## config.mk

```make
export PLATFORM = asap7
export DESIGN_NAME = spr16x2_arb_flat
export DESIGN_NICKNAME = d
export VERILOG_FILES = /design/src/rtl/spr16x2_arb_if.sv /design/src/rtl/spr16x2_arb.sv /design/src/flat_wrapper.sv
export SDC_FILE = /design/constraint.sdc
export NUM_CORES = 1
export LEC_CHECK = 0
export BUFFER_PORTS_ARGS = -buffer_cell BUFx2_ASAP7_75t_R
export CORE_MARGIN = 1
export CORE_UTILIZATION = 54
export CORNER = TC
export DETAILED_ROUTE_END_ITERATION = 6
export GPL_ROUTABILITY_DRIVEN = 0
export GPL_TIMING_DRIVEN = 0
export HOLD_SLACK_MARGIN = 8.0
export MAX_ROUTING_LAYER = M5
export PLACE_DENSITY = 0.9
export SYNTH_ARGS = -nofsm -noshare
export SYNTH_HDL_FRONTEND = slang
export SYNTH_SLANG_ARGS = --single-unit
```

## constraint.sdc

```tcl
# times in ps, capacitances in fF
create_clock -name ck_i -period 460 [get_ports ck_i]
set_input_delay 0 -clock ck_i [delete_from_list [all_inputs] [get_ports ck_i]]
set_output_delay 0 -clock ck_i [all_outputs]
set_load 1 [all_outputs]
```

## src/rtl/spr16x2_arb_if.sv

```systemverilog
// Requester-side command/response bundle for the SPR16X2 access controller.
// One instance per requester; the controller uses the slave view.
interface spr16x2_arb_if;
    logic       req;
    logic       we;
    logic [3:0] addr;
    logic [1:0] wdata;
    logic       gnt;
    logic       rvalid;

    modport master (
        output req, we, addr, wdata,
        input  gnt, rvalid
    );

    modport slave (
        input  req, we, addr, wdata,
        output gnt, rvalid
    );
endinterface

```

## src/rtl/spr16x2_arb.sv

```systemverilog
// Two-requester access controller for one SPR16X2 single-port 16x2 RAM.
// Arbitrates A/B commands onto the single RAM port, registers every RAM
// drive, returns registered read data and optionally clears the RAM after
// reset before any grant is given.
module spr16x2_arb #(
    parameter bit         CLEAR_ON_RESET = 1'b1,
    parameter logic [1:0] CLEAR_DATA     = 2'b00,
    parameter string      ARB_MODE       = "RR"
) (
    input  logic              ck_i,
    input  logic              rstn_i,
    spr16x2_arb_if.slave      a_if,
    spr16x2_arb_if.slave      b_if,
    output logic [1:0]        rdata_o,
    output logic              busy_o,
    output logic [3:0]        ram_ad_o,
    output logic [1:0]        ram_di_o,
    output logic              ram_wre_o,
    output logic              ram_wpe_o,
    input  logic [1:0]        ram_do_i
);

    // FIXED mode: A always wins when both sides request.
    localparam bit FIXED_C = (ARB_MODE == "FIXED");

    typedef enum logic [0:0] {
        ST_CLR = 1'b0,
        ST_RUN = 1'b1
    } state_t;

    localparam state_t RESET_STATE_C = CLEAR_ON_RESET ? ST_CLR : ST_RUN;

    // Grant selection: returns {gnt_b, gnt_a}. ptr_b=1 means B is favoured
    // on a tie. Nothing is granted unless the block is running.
    function automatic logic [1:0] pick_winner(
        input logic run,
        input logic req_a,
        input logic req_b,
        input logic ptr_b,
        input logic fixed
    );
        logic [1:0] g;
        g = 2'b00;
        if (!run) begin
            g = 2'b00;
        end else if (req_a && req_b) begin
            if (fixed || !ptr_b) begin
                g = 2'b01;
            end else begin
                g = 2'b10;
            end
        end else if (req_a) begin
            g = 2'b01;
        end else if (req_b) begin
            g = 2'b10;
        end else begin
            g = 2'b00;
        end
        return g;
    endfunction

    state_t     state_q,   state_d;
    logic [3:0] cnt_q,     cnt_d;
    logic       ptr_b_q,   ptr_b_d;
    logic [3:0] ram_ad_q,  ram_ad_d;
    logic [1:0] ram_di_q,  ram_di_d;
    logic       ram_wre_q, ram_wre_d;
    logic       ram_wpe_q, ram_wpe_d;
    logic       rd_a_q,    rd_a_d;
    logic       rd_b_q,    rd_b_d;
    logic       rvalid_a_q, rvalid_a_d;
    logic       rvalid_b_q, rvalid_b_d;
    logic [1:0] rdata_q,   rdata_d;

    logic [1:0] gnt_s;
    logic       xfer_a_s;
    logic       xfer_b_s;

    // Combinational grant; held low while reset is asserted and during clear.
    always_comb begin
        gnt_s    = pick_winner(rstn_i && (state_q == ST_RUN),
                               a_if.req, b_if.req, ptr_b_q, FIXED_C);
        xfer_a_s = a_if.req & gnt_s[0];
        xfer_b_s = b_if.req & gnt_s[1];
    end

    // Next-state logic: clear sequencer, RAM port drive, pointer and read pipe.
    always_comb begin
        state_d    = state_q;
        cnt_d      = cnt_q;
        ptr_b_d    = ptr_b_q;
        ram_ad_d   = ram_ad_q;
        ram_di_d   = ram_di_q;
        ram_wre_d  = 1'b0;
        ram_wpe_d  = 1'b1;
        rd_a_d     = 1'b0;
        rd_b_d     = 1'b0;
        // A read issued last cycle has its address on the RAM now; its
        // asynchronous output is captured here together with the valid pulse.
        rvalid_a_d = rd_a_q;
        rvalid_b_d = rd_b_q;
        if (rd_a_q || rd_b_q) begin
            rdata_d = ram_do_i;
        end else begin
            rdata_d = rdata_q;
        end

        case (state_q)
            ST_CLR: begin
                ram_ad_d  = cnt_q;
                ram_di_d  = CLEAR_DATA;
                ram_wre_d = 1'b1;
                if (cnt_q == 4'd15) begin
                    state_d = ST_RUN;
                    cnt_d   = 4'd0;
                end else begin
                    state_d = ST_CLR;
                    cnt_d   = cnt_q + 4'd1;
                end
            end
            ST_RUN: begin
                if (xfer_a_s) begin
                    ram_ad_d  = a_if.addr;
                    ram_di_d  = a_if.wdata;
                    ram_wre_d = a_if.we;
                    rd_a_d    = ~a_if.we;
                    ptr_b_d   = 1'b1;
                end else if (xfer_b_s) begin
                    ram_ad_d  = b_if.addr;
                    ram_di_d  = b_if.wdata;
                    ram_wre_d = b_if.we;
                    rd_b_d    = ~b_if.we;
                    ptr_b_d   = 1'b0;
                end else begin
                    ram_wre_d = 1'b0;
                end
            end
            default: begin
                state_d = RESET_STATE_C;
                cnt_d   = 4'd0;
            end
        endcase
    end

    // State and output registers with synchronous active-low reset.
    always_ff @(posedge ck_i) begin
        if (!rstn_i) begin
            state_q    <= RESET_STATE_C;
            cnt_q      <= 4'd0;
            ptr_b_q    <= 1'b0;
            ram_ad_q   <= 4'd0;
            ram_di_q   <= 2'b00;
            ram_wre_q  <= 1'b0;
            ram_wpe_q  <= 1'b0;
            rd_a_q     <= 1'b0;
            rd_b_q     <= 1'b0;
            rvalid_a_q <= 1'b0;
            rvalid_b_q <= 1'b0;
            rdata_q    <= 2'b00;
        end else begin
            state_q    <= state_d;
            cnt_q      <= cnt_d;
            ptr_b_q    <= ptr_b_d;
            ram_ad_q   <= ram_ad_d;
            ram_di_q   <= ram_di_d;
            ram_wre_q  <= ram_wre_d;
            ram_wpe_q  <= ram_wpe_d;
            rd_a_q     <= rd_a_d;
            rd_b_q     <= rd_b_d;
            rvalid_a_q <= rvalid_a_d;
            rvalid_b_q <= rvalid_b_d;
            rdata_q    <= rdata_d;
        end
    end

    assign a_if.gnt    = gnt_s[0];
    assign b_if.gnt    = gnt_s[1];
    assign a_if.rvalid = rvalid_a_q;
    assign b_if.rvalid = rvalid_b_q;
    assign rdata_o     = rdata_q;
    assign busy_o      = (state_q == ST_CLR);
    assign ram_ad_o    = ram_ad_q;
    assign ram_di_o    = ram_di_q;
    assign ram_wre_o   = ram_wre_q;
    assign ram_wpe_o   = ram_wpe_q;

endmodule

```

## src/flat_wrapper.sv

```systemverilog
// flat-port wrapper written by rule: the top's interface ports become plain ports
module spr16x2_arb_flat 
#(
    parameter bit         CLEAR_ON_RESET = 1'b1,
    parameter logic [1:0] CLEAR_DATA     = 2'b00,
    parameter string      ARB_MODE       = "  "
)
  (ck_i, rstn_i, rdata_o, busy_o, ram_ad_o, ram_di_o, ram_wre_o, ram_wpe_o, ram_do_i, a_if_req, a_if_we, a_if_addr, a_if_wdata, a_if_gnt, a_if_rvalid, b_if_req, b_if_we, b_if_addr, b_if_wdata, b_if_gnt, b_if_rvalid);
  spr16x2_arb_if a_if_i ();
  spr16x2_arb_if b_if_i ();
  input  logic ck_i;
  input  logic rstn_i;
  output logic [1:0] rdata_o;
  output logic busy_o;
  output logic [3:0] ram_ad_o;
  output logic [1:0] ram_di_o;
  output logic ram_wre_o;
  output logic ram_wpe_o;
  input  logic [1:0] ram_do_i;
  input wire logic [$bits(a_if_i.req)-1:0] a_if_req;
  input wire logic [$bits(a_if_i.we)-1:0] a_if_we;
  input wire logic [$bits(a_if_i.addr)-1:0] a_if_addr;
  input wire logic [$bits(a_if_i.wdata)-1:0] a_if_wdata;
  output wire logic [$bits(a_if_i.gnt)-1:0] a_if_gnt;
  output wire logic [$bits(a_if_i.rvalid)-1:0] a_if_rvalid;
  input wire logic [$bits(b_if_i.req)-1:0] b_if_req;
  input wire logic [$bits(b_if_i.we)-1:0] b_if_we;
  input wire logic [$bits(b_if_i.addr)-1:0] b_if_addr;
  input wire logic [$bits(b_if_i.wdata)-1:0] b_if_wdata;
  output wire logic [$bits(b_if_i.gnt)-1:0] b_if_gnt;
  output wire logic [$bits(b_if_i.rvalid)-1:0] b_if_rvalid;
  assign a_if_i.req = a_if_req;
  assign a_if_i.we = a_if_we;
  assign a_if_i.addr = a_if_addr;
  assign a_if_i.wdata = a_if_wdata;
  assign a_if_gnt = a_if_i.gnt;
  assign a_if_rvalid = a_if_i.rvalid;
  assign b_if_i.req = b_if_req;
  assign b_if_i.we = b_if_we;
  assign b_if_i.addr = b_if_addr;
  assign b_if_i.wdata = b_if_wdata;
  assign b_if_gnt = b_if_i.gnt;
  assign b_if_rvalid = b_if_i.rvalid;
  spr16x2_arb #(.CLEAR_ON_RESET(CLEAR_ON_RESET), .CLEAR_DATA(CLEAR_DATA), .ARB_MODE(ARB_MODE)) u_core (.ck_i(ck_i), .rstn_i(rstn_i), .a_if(a_if_i), .b_if(b_if_i), .rdata_o(rdata_o), .busy_o(busy_o), .ram_ad_o(ram_ad_o), .ram_di_o(ram_di_o), .ram_wre_o(ram_wre_o), .ram_wpe_o(ram_wpe_o), .ram_do_i(ram_do_i));
endmodule
```

Word-level counts from Yosys, hierarchy flattened
Index checks and enable logic that the tools add are counted.
W data, S select, Z words.
{ "op_classes": {"bitwise": 7, "addsub": 1, "reduce_logical": 7, "muxes": 20, "n_eq_ne": 2} }
{ "ops": {"columns": ["operator", "n"], "rows": [
  ["$mux W2", 7],
  ["$mux W4", 3],
  ["$pmux W4 S2", 1],
  ["$mux W1", 7],
  ["$not A1 Y1", 5],
  ["$add A4 B1 Y4 const B", 1],
  ["$eq A4 B4 Y1 const B", 1],
  ["$pmux W2 S2", 1],
  ["$reduce_or A4 Y1", 1],
  ["$ne A3 B3 Y1 const B", 1],
  ["$reduce_and A3 Y1", 1],
  ["$and A1 B1 Y1", 2],
  ["$logic_and A1 B1 Y1", 2],
  ["$pmux W1 S2", 1],
  ["$reduce_and A2 Y1", 1],
  ["$reduce_bool A2 Y1", 1],
  ["$logic_or A1 B1 Y1", 1]
]} }
{ "totals": {"regBits": 20, "word_cells": 49, "output_inout_bits": 15, "in_bits": 20} }

Logic depth before layout (Yosys ltp)
Gate-level depths: netlist of the first run.
{ "depth": {"ltp_word": 8, "ltp_mapped": 6, "mapped_depth_nobuf": 4} }

Least setup slack after synthesis of the first run
Ideal clock, no wire load.
{ "synth_path": {"path_kind": "reg2reg", "start": "register u_core.state_q", "end": "register u_core.ram_ad_q[2], in the netlist u_core.ram_ad_o[2]", "required_time_ps": 442.1, "synth_period_minus_slack_ps": 206.5, "path_slack_ps": 253.5, "arrival_ps": 188.5, "stages_incl_launch_ff": 6, "n_path_buf": 1, "setup_time_ps": 17.9, "path_cell_list": "DFFHQNx1 > INVx2 > AND4x1 > BUFx6f > AO22x1 > OA21x2"} }
{ "synth_via": {"word_cells_on_any_way": 8, "cone_classes": "eq/ne: 1; mux: 3; bitwise: 3; reduce/logical: 1"} }
{ "synth_lines": {"columns": ["element", "line", "rtl"], "rows": [
  ["start, declared", "spr16x2_arb.sv:62", "state_t state_q, state_d;"],
  ["start signal, assigned", "spr16x2_arb.sv:161", "state_q <= state_d;"],
  ["$logic_and A1 B1 Y1", "spr16x2_arb.sv:81", "gnt_s = pick_winner(rstn_i && (state_q == ST_RUN),"],
  ["$mux W2", "spr16x2_arb.sv:44", "if (!run) begin"],
  ["via b_if_gnt", "flat_wrapper.sv:30", "output wire logic [$bits(b_if_i.gnt)-1:0] b_if_gnt;"],
  ["$and A1 B1 Y1", "spr16x2_arb.sv:84", "xfer_b_s = b_if.req & gnt_s[1];"],
  ["$ne A3 B3 Y1 (no source line)", null, null],
  ["end signal, assigned", "spr16x2_arb.sv:164", "ram_ad_q <= ram_ad_d;"],
  ["end, declared", "spr16x2_arb.sv:65", "logic [3:0] ram_ad_q, ram_ad_d;"]
]} }
The timed path passes the listed nets, and every way through them passes these cells.
A chain may end at the register's enable or synchronous reset.

Final worst setup path of the first run
{ "layout_path": {"start": "register u_core.state_q", "end": "output a_if_gnt"} }
{ "layout_via": {"elab_chain_cells": 2} }
{ "layout_lines": {"columns": ["element", "line", "rtl"], "rows": [
  ["$logic_and A1 B1 Y1", "spr16x2_arb.sv:81", null],
  ["$mux W2", "spr16x2_arb.sv:44", null],
  ["end, declared", "flat_wrapper.sv:24", "output wire logic [$bits(a_if_i.gnt)-1:0] a_if_gnt;"]
]} }
Every way passes these cells.

==> metrics.log, run 1 <==
[metrics] Num CTS Buffers: 3
[metrics] cell count of the worst hold path: 4
[metrics] setup slack of the critical path after layout: 221 ps
[metrics] via count normalized by instance count: 5.64
[metrics] commonest non-fill, non-tap cell in the layout: BUFx2_ASAP7_75t_R
[metrics] DR WL/cell: 1.48 um
[metrics] final number of hold-violating endpoints: 0
[metrics] core utilization of the finished layout: 80.9%
[metrics] hold wc startpoint: a_if_addr[1]
[metrics] cell-by-cell trace of the critical path: INVx2, AND3x1, AND2x2, BUFx2
[metrics] Max Cap Viol: 0
[metrics] origin of the critical flop-to-flop path: u_core.state_q
[metrics] achievable frequency: 4180 MHz
[metrics] Hold EP: u_core.ram_ad_o[1]
[metrics] Setup-failing EPs final: 0
[metrics] number of synthesized register bits: 20
[metrics] detailed-route wire length: 306 um
[metrics] Die ar.: 48.8 um^2
[metrics] number of buffers between clock root and the deepest sink: 2
[metrics] worst clock skew on the final layout: 3.52 ps
[metrics] I/O Pins: 35
[metrics] Vias: 1168
[metrics] DRT M2 WL: 93 um
[metrics] Worst Reg2Reg Path Length in Cells: 6
[metrics] Clk pin slew, worst setup/hold paths: 34 ps
[metrics] layout cell share with drive strength beyond 1: 52.0%
[metrics] status: complete, no violations
[metrics] maximum number of pins on one net before global-route repair: 12
[metrics] r2r endpoint: u_core.ram_ad_o[3]
[metrics] setup_tns: 0 ps
[metrics] # DRC: 0
[metrics] slew at the pin with the worst max-slew slack: 58.8 ps
[metrics] gate family responsible for the most delay along the worst path: simple AND/OR/NAND/NOR gates
[metrics] growth of design area from synthesis to finish: 44.0%
[metrics] data required time at the worst endpoint: 460 ps
[metrics] Static Leak: 18.2 nW
[metrics] row count: 18
[metrics] sum of M4 wire segment lengths after detailed routing: 27 um
[metrics] buffer type at the clock tree root: BUFx2_ASAP7_75t_R
[metrics] headroom to the max-slew limit: 81.6%
[metrics] Mean Syn Cell Area: 0.128 um^2
[metrics] Worst Path Buf+Inv: 2
[metrics] R2R setup slack: 229 ps
[metrics] number of nets produced by synthesis: 125
[metrics] Hold WC Path Type: in -> reg
[metrics] Final Hold Slack: 9.48 ps
[metrics] GRT Total Usage: 11.0%
[metrics] DPL Wire Length: 209 um
[metrics] area of the core: 23.9 um^2
[metrics] Arrival @ worst endpoint: 239 ps
[metrics] largest cells by area after synthesis: DFFHQNx1_ASAP7_75t_R, INVx1_ASAP7_75t_R, AND3x1_ASAP7_75t_R, AND4x1_ASAP7_75t_R, AO21x1_ASAP7_75t_R
[metrics] CTS tree: done
[metrics] vias in the first global route: 1288
[metrics] CTS-repair resized insts: 0
[metrics] final-stage net count: 192
[metrics] routed wl M3: 164 um
[metrics] total number of yosys warnings: 1
[metrics] critical path fanouts, max: 10
[metrics] number of detailed-route iterations in the first pass: 3
[metrics] Clock Latency Late Sink: 46 ps
[metrics] post-layout min period: 239 ps
[metrics] Num Clock Sinks: 20
[metrics] starting density of the core: 56.2%
[metrics] Die W: 6.98 um
[metrics] die height: 6.98 um
[metrics] Overflow after GRT: 0
[metrics] antenna-violating nets left: 0
[metrics] cell taking the most area after synthesis: DFFHQNx1_ASAP7_75t_R
[metrics] areal power density over the cells: 4820 nW/um^2
[metrics] startpoint type of the worst setup path: flip-flop
[metrics] share of synthesized area occupied by flip-flops and latches: 43.5%
[metrics] Placement Setup Slack: 247 ps
[metrics] cell count after synthesis: 105
[metrics] post-synthesis cell area: 13.4 um^2
[metrics] overall power consumption: 93.1 uW
[metrics] # diodes: 0
[metrics] placed standard-cell area: 16.9 um^2
[metrics] Cell variety after synth: 23
[metrics] fin crit share: 52.0%
[metrics] count of fill cells added during filler insertion: 114
[metrics] Starting DRT DRC Count: 43
[metrics] number of pins exceeding their max-slew limit in the final report: 0
[metrics] fraction of post-synthesis cell area in the top cell type by area: 43.5%
[metrics] classification of the worst setup path: reg -> out
[metrics] leading cell types in the layout, fill and taps excluded: BUFx2_ASAP7_75t_R, DFFHQNx1_ASAP7_75t_R, INVx1_ASAP7_75t_R
[metrics] post-route cell area: 19.3 um^2
[metrics] final std cells w/o fill: 207
[metrics] wire length of the first global-routing pass: 527 um
[metrics] port bufs: 33
[metrics] slowest stage cell on the critical path: DFFHQNx1_ASAP7_75t_R
[metrics] placed insts: 174
[metrics] Crit path largest cell delay: 71 ps
[metrics] Peak supply drop: 2.30 mV
[metrics] depth of the CTS H-tree: 1
[metrics] RSZ-0062 raised after global routing: no
[metrics] endpoint type of the worst setup path: output pin
[how the worst max path moves through the flow]
stage	slack, ps	from	depth (start not counted)	to
after global placement	248	u_core.state_q	5	u_core.ram_ad_o[3]
after CTS	224	u_core.state_q	4	a_if_gnt
after detailed placement	247	u_core.state_q	5	u_core.ram_ad_o[2]
after global routing	214	u_core.state_q	4	a_if_gnt
final	221	u_core.state_q	4	a_if_gnt
after floorplan	254	u_core.state_q	5	u_core.ram_ad_o[2]
[area by class of cell]
cell class,count,area (um^2),share of cell area (%)
multi-input cells,59,6.12,31.7
flip-flops and latches,20,5.83,30.2
repair buffers,62,4.52,23.4
well taps,36,1.05,5.43
inverters,21,0.948,4.91
plain buffers,5,0.510,2.64
clock buffers,4,0.335,1.74
[routing by layer]
| layer | vias to the layer above | track usage, % | part of all wire (%) |
|---|---|---|---|
| M6 | 0 | - | 0 |
| M4 | 24 | 2.98 | 8.8 |
| M1 | 488 | - | - |
| M2 | 574 | 14.6 | 30 |
| M7 | - | - | 0 |
| M3 | 82 | 18.8 | 54 |
| M5 | 0 | 4.43 | 6.9 |
[cell usage after synthesis (all sizes together)]
master / instances
OAI21: 1
AO32: 2
AO22: 5
OR3: 4
OA21: 5
BUF: 5
NAND2: 4
AND4: 6
OA211: 2
NOR2: 4
AOI21: 1
INV: 21
AO221: 3
DFFHQN: 20
AO21: 6
AND3: 8
OR4: 1
XNOR2: 2
AND2: 5
[state kept, by name, summed over array words and instances, names as in the netlist]
register / cells
u_core.b_if.rvalid: 1
u_core.ptr_b_q: 1
u_core.rd_b_q: 1
u_core.a_if.rvalid: 1
u_core.rdata_o: 2
u_core.ram_wpe_o: 1
u_core.state_q: 1
u_core.ram_di_o: 2
u_core.ram_ad_o: 4
u_core.cnt_q: 4
u_core.rd_a_q: 1
u_core.ram_wre_o: 1
[tightest hold or removal path, delay by kind of cell]
kind / cells / cell delay [ps]
buffers and inverters: 2 / 32
AO/OA/AOI/OAI: 2 / 43
[where the power goes]
part | total, mW | internal [mW] | switching, mW
registers | 0.0531 | 0.0523 | 0.000864
logic | 0.0135 | 0.00802 | 0.00551
clock network | 0.0264 | 0.0107 | 0.0157
[cell families after synthesis]
logic type,count (synthesis),synth area share [%]
and+or+nand+nor,32,22.1
xor gates and xnor gates,2,2.39
DFF,20,43.5
buffers and inverters,26,10.9
AOI/OAI and AO/OA,25,21.2
[repair_timing]
| item | CTS | global route |
|---|---|---|
| setup buffers | 0 | 0 |
| hold endpoints to repair | 13 | 0 |
| hold buffers | 29 | 0 |
No activity file was read; power rests on OpenSTA's default activity.
==> inputs of run 2 (changes only) <==
- CORE_UTILIZATION: 54 -> 45
- PLACE_DENSITY: 0.9 -> 0.81
- clock period: 460 -> 210 ps (I/O delays scaled with it)
==> metrics.log, run 2 (same netlist as run 1, synthesis figures left out) <==
[metrics] Die ar.: 55.6 um^2
[metrics] Vias: 1226
[metrics] Global Route M4 Usage: 2.97%
[metrics] DR WL/cell: 1.49 um
[metrics] Overflow after GRT: 0
[metrics] maximum number of pins on one net before global-route repair: 12
[metrics] fin crit share: 104%
[metrics] number of buffers between clock root and the deepest sink: 2
[metrics] wire length of the first global-routing pass: 515 um
[metrics] buffer type at the clock tree root: BUFx2_ASAP7_75t_R
[metrics] Hold WC Path Type: in -> reg
[metrics] I/O Pins: 35
[metrics] die height: 7.46 um
[metrics] area of the core: 27.7 um^2
[metrics] Setup-failing EPs final: 3
[metrics] post-layout min period: 218 ps
[metrics] Clk pin slew, worst setup/hold paths: 36 ps
[metrics] number of detailed-route iterations in the first pass: 3
[metrics] # DRC: 0
[metrics] depth of the CTS H-tree: 1
[metrics] slew at the pin with the worst max-slew slack: 43.4 ps
[metrics] status: finished with violations
[metrics] leading cell types in the layout, fill and taps excluded: BUFx2_ASAP7_75t_R, DFFHQNx1_ASAP7_75t_R, INVx1_ASAP7_75t_R
[metrics] setup slack of the critical path after layout: -8.38 ps
[metrics] headroom to the max-slew limit: 86.4%
[metrics] Num Clock Sinks: 20
[metrics] Clock Latency Late Sink: 46 ps
[metrics] starting density of the core: 48.4%
[metrics] areal power density over the cells: 10200 nW/um^2
[metrics] layout cell share with drive strength beyond 1: 54.8%
[metrics] Peak supply drop: 6.30 mV
[metrics] global routing usage on M2: 13.3%
[metrics] RSZ-0062 raised after global routing: yes
[metrics] antenna-violating nets left: 0
[metrics] data required time at the worst endpoint: 210 ps
[metrics] worst clock skew on the final layout: 3.50 ps
[metrics] classification of the worst setup path: reg -> out
[metrics] GRT Total Usage: 8.93%
[metrics] CTS tree: done
[metrics] Arrival @ worst endpoint: 218 ps
[metrics] Starting DRT DRC Count: 60
[metrics] fraction of M3 tracks used by global routing: 15.0%
[metrics] Static Leak: 19.7 nW
[metrics] Num CTS Buffers: 3
[metrics] critical path fanouts, max: 6
[metrics] commonest non-fill, non-tap cell in the layout: BUFx2_ASAP7_75t_R
[metrics] row count: 19
[metrics] port bufs: 33
[metrics] Final Hold Slack: 8.52 ps
[metrics] final number of hold-violating endpoints: 0
[metrics] startpoint type of the worst setup path: flip-flop
[metrics] DPL Wire Length: 204 um
[metrics] endpoint type of the worst setup path: output pin
[metrics] final-stage net count: 198
[metrics] detailed-route wire length: 320 um
[metrics] number of pins exceeding their max-slew limit in the final report: 0
[metrics] core utilization of the finished layout: 73.1%
[metrics] highest-utilization routing layer at the global route stage: M3
[metrics] growth of design area from synthesis to finish: 51.0%
[metrics] violations in the final reports: negative setup slack
[metrics] vias in the first global route: 1225
[metrics] Max Cap Viol: 0
[metrics] # diodes: 0
[metrics] via count normalized by instance count: 5.70
[metrics] achievable frequency: 4580 MHz
[metrics] Die W: 7.46 um
-- run 2: cell types whose count changed in the layout (fill, tap and decap cells not counted) --
cell	previous run	this run
BUFx6f_ASAP7_75t_R	2	4
AND2x2_ASAP7_75t_R	5	4
BUFx3_ASAP7_75t_R	0	4
NAND2x2_ASAP7_75t_R	1	2
AND3x4_ASAP7_75t_R	0	1
AND3x1_ASAP7_75t_R	8	7
AND2x4_ASAP7_75t_R	0	1
NAND2x1_ASAP7_75t_R	3	2
-- run 2: final timing paths --
kind         cells after the start                  to  slack, ps            from
min reg2reg                      1  u_core.b_if.rvalid         58   u_core.rd_b_q
max reg2reg                      5  u_core.ram_di_o[0]       -0.1  u_core.state_q
max                              4            b_if_gnt         -8  u_core.state_q
min                              4  u_core.ram_di_o[1]          9   b_if_wdata[1]
-- run 2: stage by stage --
stage               cell area, um^2  total power, mW  std cells  setup TNS [ps]  setup slack [ps]
floorplan                      13.4            0.134        105               0              3.54
global placement               16.9            0.143        176           -10.9             -4.93
detailed placement             16.9            0.143        176           -14.3             -6.22
CTS                            19.7            0.205        209           -14.0             -7.19
global route                   20.3            0.213        215           -36.6             -13.9
finish                         20.3            0.208        215           -10.2             -8.38
-- run 2: area by class of cell --
class | instances | area, um^2
clock buffers | 4 | 0.335
well taps | 38 | 1.11
repair buffers | 68 | 5.16
fillers | 133 | 7.45
plain buffers | 5 | 0.510
multi-input cells | 59 | 6.36
inverters | 21 | 0.948
flip-flops and latches | 20 | 5.83
-- run 2: worst max-delay path: stages, from the launching register on --
cell,delay (ps)
DFFHQNx1_ASAP7_75t_R,71
INVx2_ASAP7_75t_R,24
AND4x1_ASAP7_75t_R,38
BUFx6f_ASAP7_75t_R,22
BUFx6f_ASAP7_75t_R,16
-- run 2: per-layer routing --
layer | wire length (um) | vias to the layer above
M3 | 162 | 73
M6 | 0 | 0
M1 | - | 500
M2 | 116 | 637
M4 | 30 | 16
M7 | 0 | -
M5 | 10 | 0
-- run 2: what timing repair did --
action / in CTS / in global routing
hold endpoints to repair: 13 / 3
pin swaps: 1 / 2
setup endpoints to repair: 7 / 7
gates resized for setup: 5 / 3
hold buffers: 27 / 4
setup buffers: 2 / 2
-- run 2: where the power goes --
group          leakage, nW  internal, mW  total, mW  switching [mW]
clock network        0.341        0.0235     0.0590          0.0355
registers             4.43         0.114      0.116         0.00189
logic                 15.0        0.0192     0.0322          0.0130
==> inputs of run 3 (changes only) <==
- clock period: 210 -> 190 ps (I/O delays scaled with it)
==> metrics.log, run 3 (same netlist as run 1, synthesis figures left out) <==
[metrics] areal power density over the cells: 10700 nW/um^2
[metrics] wire length of the first global-routing pass: 495 um
[metrics] origin of the critical flop-to-flop path: u_core.state_q
[metrics] global routing usage on M2: 13.6%
[metrics] switching fraction of total power: 24.4%
[metrics] setup_tns: -97.0 ps
[metrics] Global Route M4 Usage: 2.03%
[metrics] cell count of the worst hold path: 4
[metrics] Num Clock Sinks: 20
[metrics] CTS tree: done
[metrics] growth of design area from synthesis to finish: 52.9%
[metrics] row count: 19
[metrics] fin crit share: 108%
[metrics] commonest non-fill, non-tap cell in the layout: BUFx2_ASAP7_75t_R
[metrics] post-route cell area: 20.5 um^2
[metrics] Die W: 7.46 um
[metrics] final-stage net count: 201
[metrics] classification of the worst setup path: reg -> out
[metrics] achievable frequency: 4850 MHz
[metrics] number of buffers between clock root and the deepest sink: 2
[metrics] area of the multi-input gates: 6.36 um^2
[metrics] final number of hold-violating endpoints: 0
[metrics] critical path fanouts, max: 6
[metrics] slew at the pin with the worst max-slew slack: 43.1 ps
[metrics] Peak supply drop: 5.17 mV
[metrics] placed standard-cell area: 16.9 um^2
[metrics] die height: 7.46 um
[metrics] Max Cap Viol: 0
[metrics] fraction of M3 tracks used by global routing: 13.5%
[metrics] I/O Pins: 35
[metrics] Overflow after GRT: 0
[metrics] P_int: 165 uW
[metrics] vias in the first global route: 1186
[metrics] placed insts: 176
[metrics] maximum number of pins on one net before global-route repair: 11
[metrics] core utilization of the finished layout: 74.1%
[metrics] startpoint type of the worst setup path: flip-flop
[metrics] headroom to the max-slew limit: 86.5%
[metrics] Static Leak: 20.3 nW
[metrics] post-layout min period: 206 ps
[metrics] hold wc startpoint: b_if_req
[metrics] worst clock skew on the final layout: 3.60 ps
[metrics] detailed-route wire length: 318 um
[metrics] CP dominant cell by count: BUFx6f_ASAP7_75t_R
[metrics] Starting DRT DRC Count: 47
[metrics] buffer type at the clock tree root: BUFx2_ASAP7_75t_R
[metrics] depth of the CTS H-tree: 1
[metrics] leading cell types in the layout, fill and taps excluded: BUFx2_ASAP7_75t_R, DFFHQNx1_ASAP7_75t_R, INVx1_ASAP7_75t_R
[metrics] Die ar.: 55.6 um^2
[metrics] relative contribution of the clock network to total power: 24.4%
[metrics] GRT Total Usage: 8.87%
[metrics] Setup-failing EPs final: 12
[metrics] endpoint type of the worst setup path: output pin
[metrics] slowest stage cell on the critical path: DFFHQNx1_ASAP7_75t_R
[metrics] Clk pin slew, worst setup/hold paths: 34 ps
[metrics] R2R setup slack: -16 ps
[metrics] area of the core: 27.7 um^2
[metrics] Crit path largest cell delay: 70 ps
[metrics] Hold EP: u_core.ptr_b_q
[metrics] starting density of the core: 48.4%
[metrics] status: finished with violations
[metrics] # diodes: 0
[metrics] Arrival @ worst endpoint: 206 ps
[metrics] final std cells w/o fill: 217
[metrics] cell-by-cell trace of the critical path: NAND2x2, AND4x1, BUFx6f, BUFx6f
[metrics] port bufs: 33
[metrics] Reg area: 5.83 um^2
[metrics] Clock Latency Late Sink: 46 ps
[metrics] layout cell share with drive strength beyond 1: 56.4%
[metrics] r2r endpoint: u_core.cnt_q[2]
[metrics] count of fill cells added during filler insertion: 143
[metrics] violations in the final reports: negative setup slack
[metrics] number of pins exceeding their max-slew limit in the final report: 0
[metrics] Num CTS Buffers: 3
[metrics] number of detailed-route iterations in the first pass: 3
[metrics] # DRC: 0
[metrics] RSZ-0062 raised after global routing: yes
[metrics] overall power consumption: 219 uW
[metrics] highest-utilization routing layer at the global route stage: M2
[metrics] via count normalized by instance count: 5.53
[metrics] Logic pwr share: 16.9%
[metrics] DR WL/cell: 1.47 um
[metrics] Hold WC Path Type: in -> reg
[metrics] Vias: 1200
[metrics] Flop pwr share: 58.8%
[metrics] DPL Wire Length: 216 um
[metrics] reported net switching power: 53.4 uW
[metrics] setup slack of the critical path after layout: -16.0 ps
[metrics] antenna-violating nets left: 0
[metrics] Worst Reg2Reg Path Length in Cells: 5
[metrics] data required time at the worst endpoint: 190 ps
==> run 3: worst max-delay path by stage <==
stage / startpoint / end / slack [ps] / depth (start not counted)
floorplan: u_core.state_q / u_core.ram_ad_o[2] / -16 / 5
global placement: u_core.state_q / u_core.ram_ad_o[2] / -21 / 5
detailed placement: u_core.state_q / u_core.ram_ad_o[3] / -22 / 5
CTS: u_core.ptr_b_q / b_if_gnt / -16 / 4
global route: u_core.state_q / a_if_gnt / -23 / 4
finish: u_core.ptr_b_q / b_if_gnt / -16 / 4
==> run 3: per-stage QoR <==
| step | setup slack, ps | hold slack, ps |
|---|---|---|
| 3_5_place_dp | -22.1 | 15.3 |
| 6_report | -16.0 | 11.8 |
| 4_1_cts | -16.2 | 8.39 |
| 2_1_floorplan | -15.8 | -10.6 |
| 5_1_grt | -22.5 | 9.41 |
| 3_3_place_gp | -21.2 | 15.1 |
==> run 3: what timing repair did <==
action                     4_1_cts  5_1_grt
gates resized for setup          5        8
hold buffers                    30        2
pin swaps                        4        7
hold endpoints to repair        13        2
setup endpoints to repair       12       10
setup buffers                    2        4
==> run 3: routing by layer <==
metal	wire, um	up-vias
M1	-	505
M2	118	613
M3	156	64
M4	22	18
M5	20	0
M6	0	0
M7	0	-
==> run 3: worst max-delay path, delay by kind of cell (launching register included) <==
kind / cells / cell delay, ps
flops: 1 / 70
buf+inv: 2 / 37
simple gates: 2 / 52
==> run 3: layout make-up <==
| class | count | area share [%] |
|---|---|---|
| multi-input combinational | 59 | 31.0 |
| sequential | 20 | 28.4 |
| timing repair buffer | 71 | 26.6 |
| tap | 38 | 5.40 |
| inverter | 21 | 4.69 |
| buffer | 5 | 2.84 |
| clock buffer | 3 | 1.07 |
==> run 3: power groups by stage <==
stage / sequential [mW] / combinational, mW / clock (mW)
floorplan: 0.134 / 0.0141 / 0
global route: 0.129 / 0.0384 / 0.0586
finish: 0.129 / 0.0369 / 0.0533
detailed placement: 0.134 / 0.0247 / 0
global placement: 0.134 / 0.0245 / 0
CTS: 0.129 / 0.0350 / 0.0534
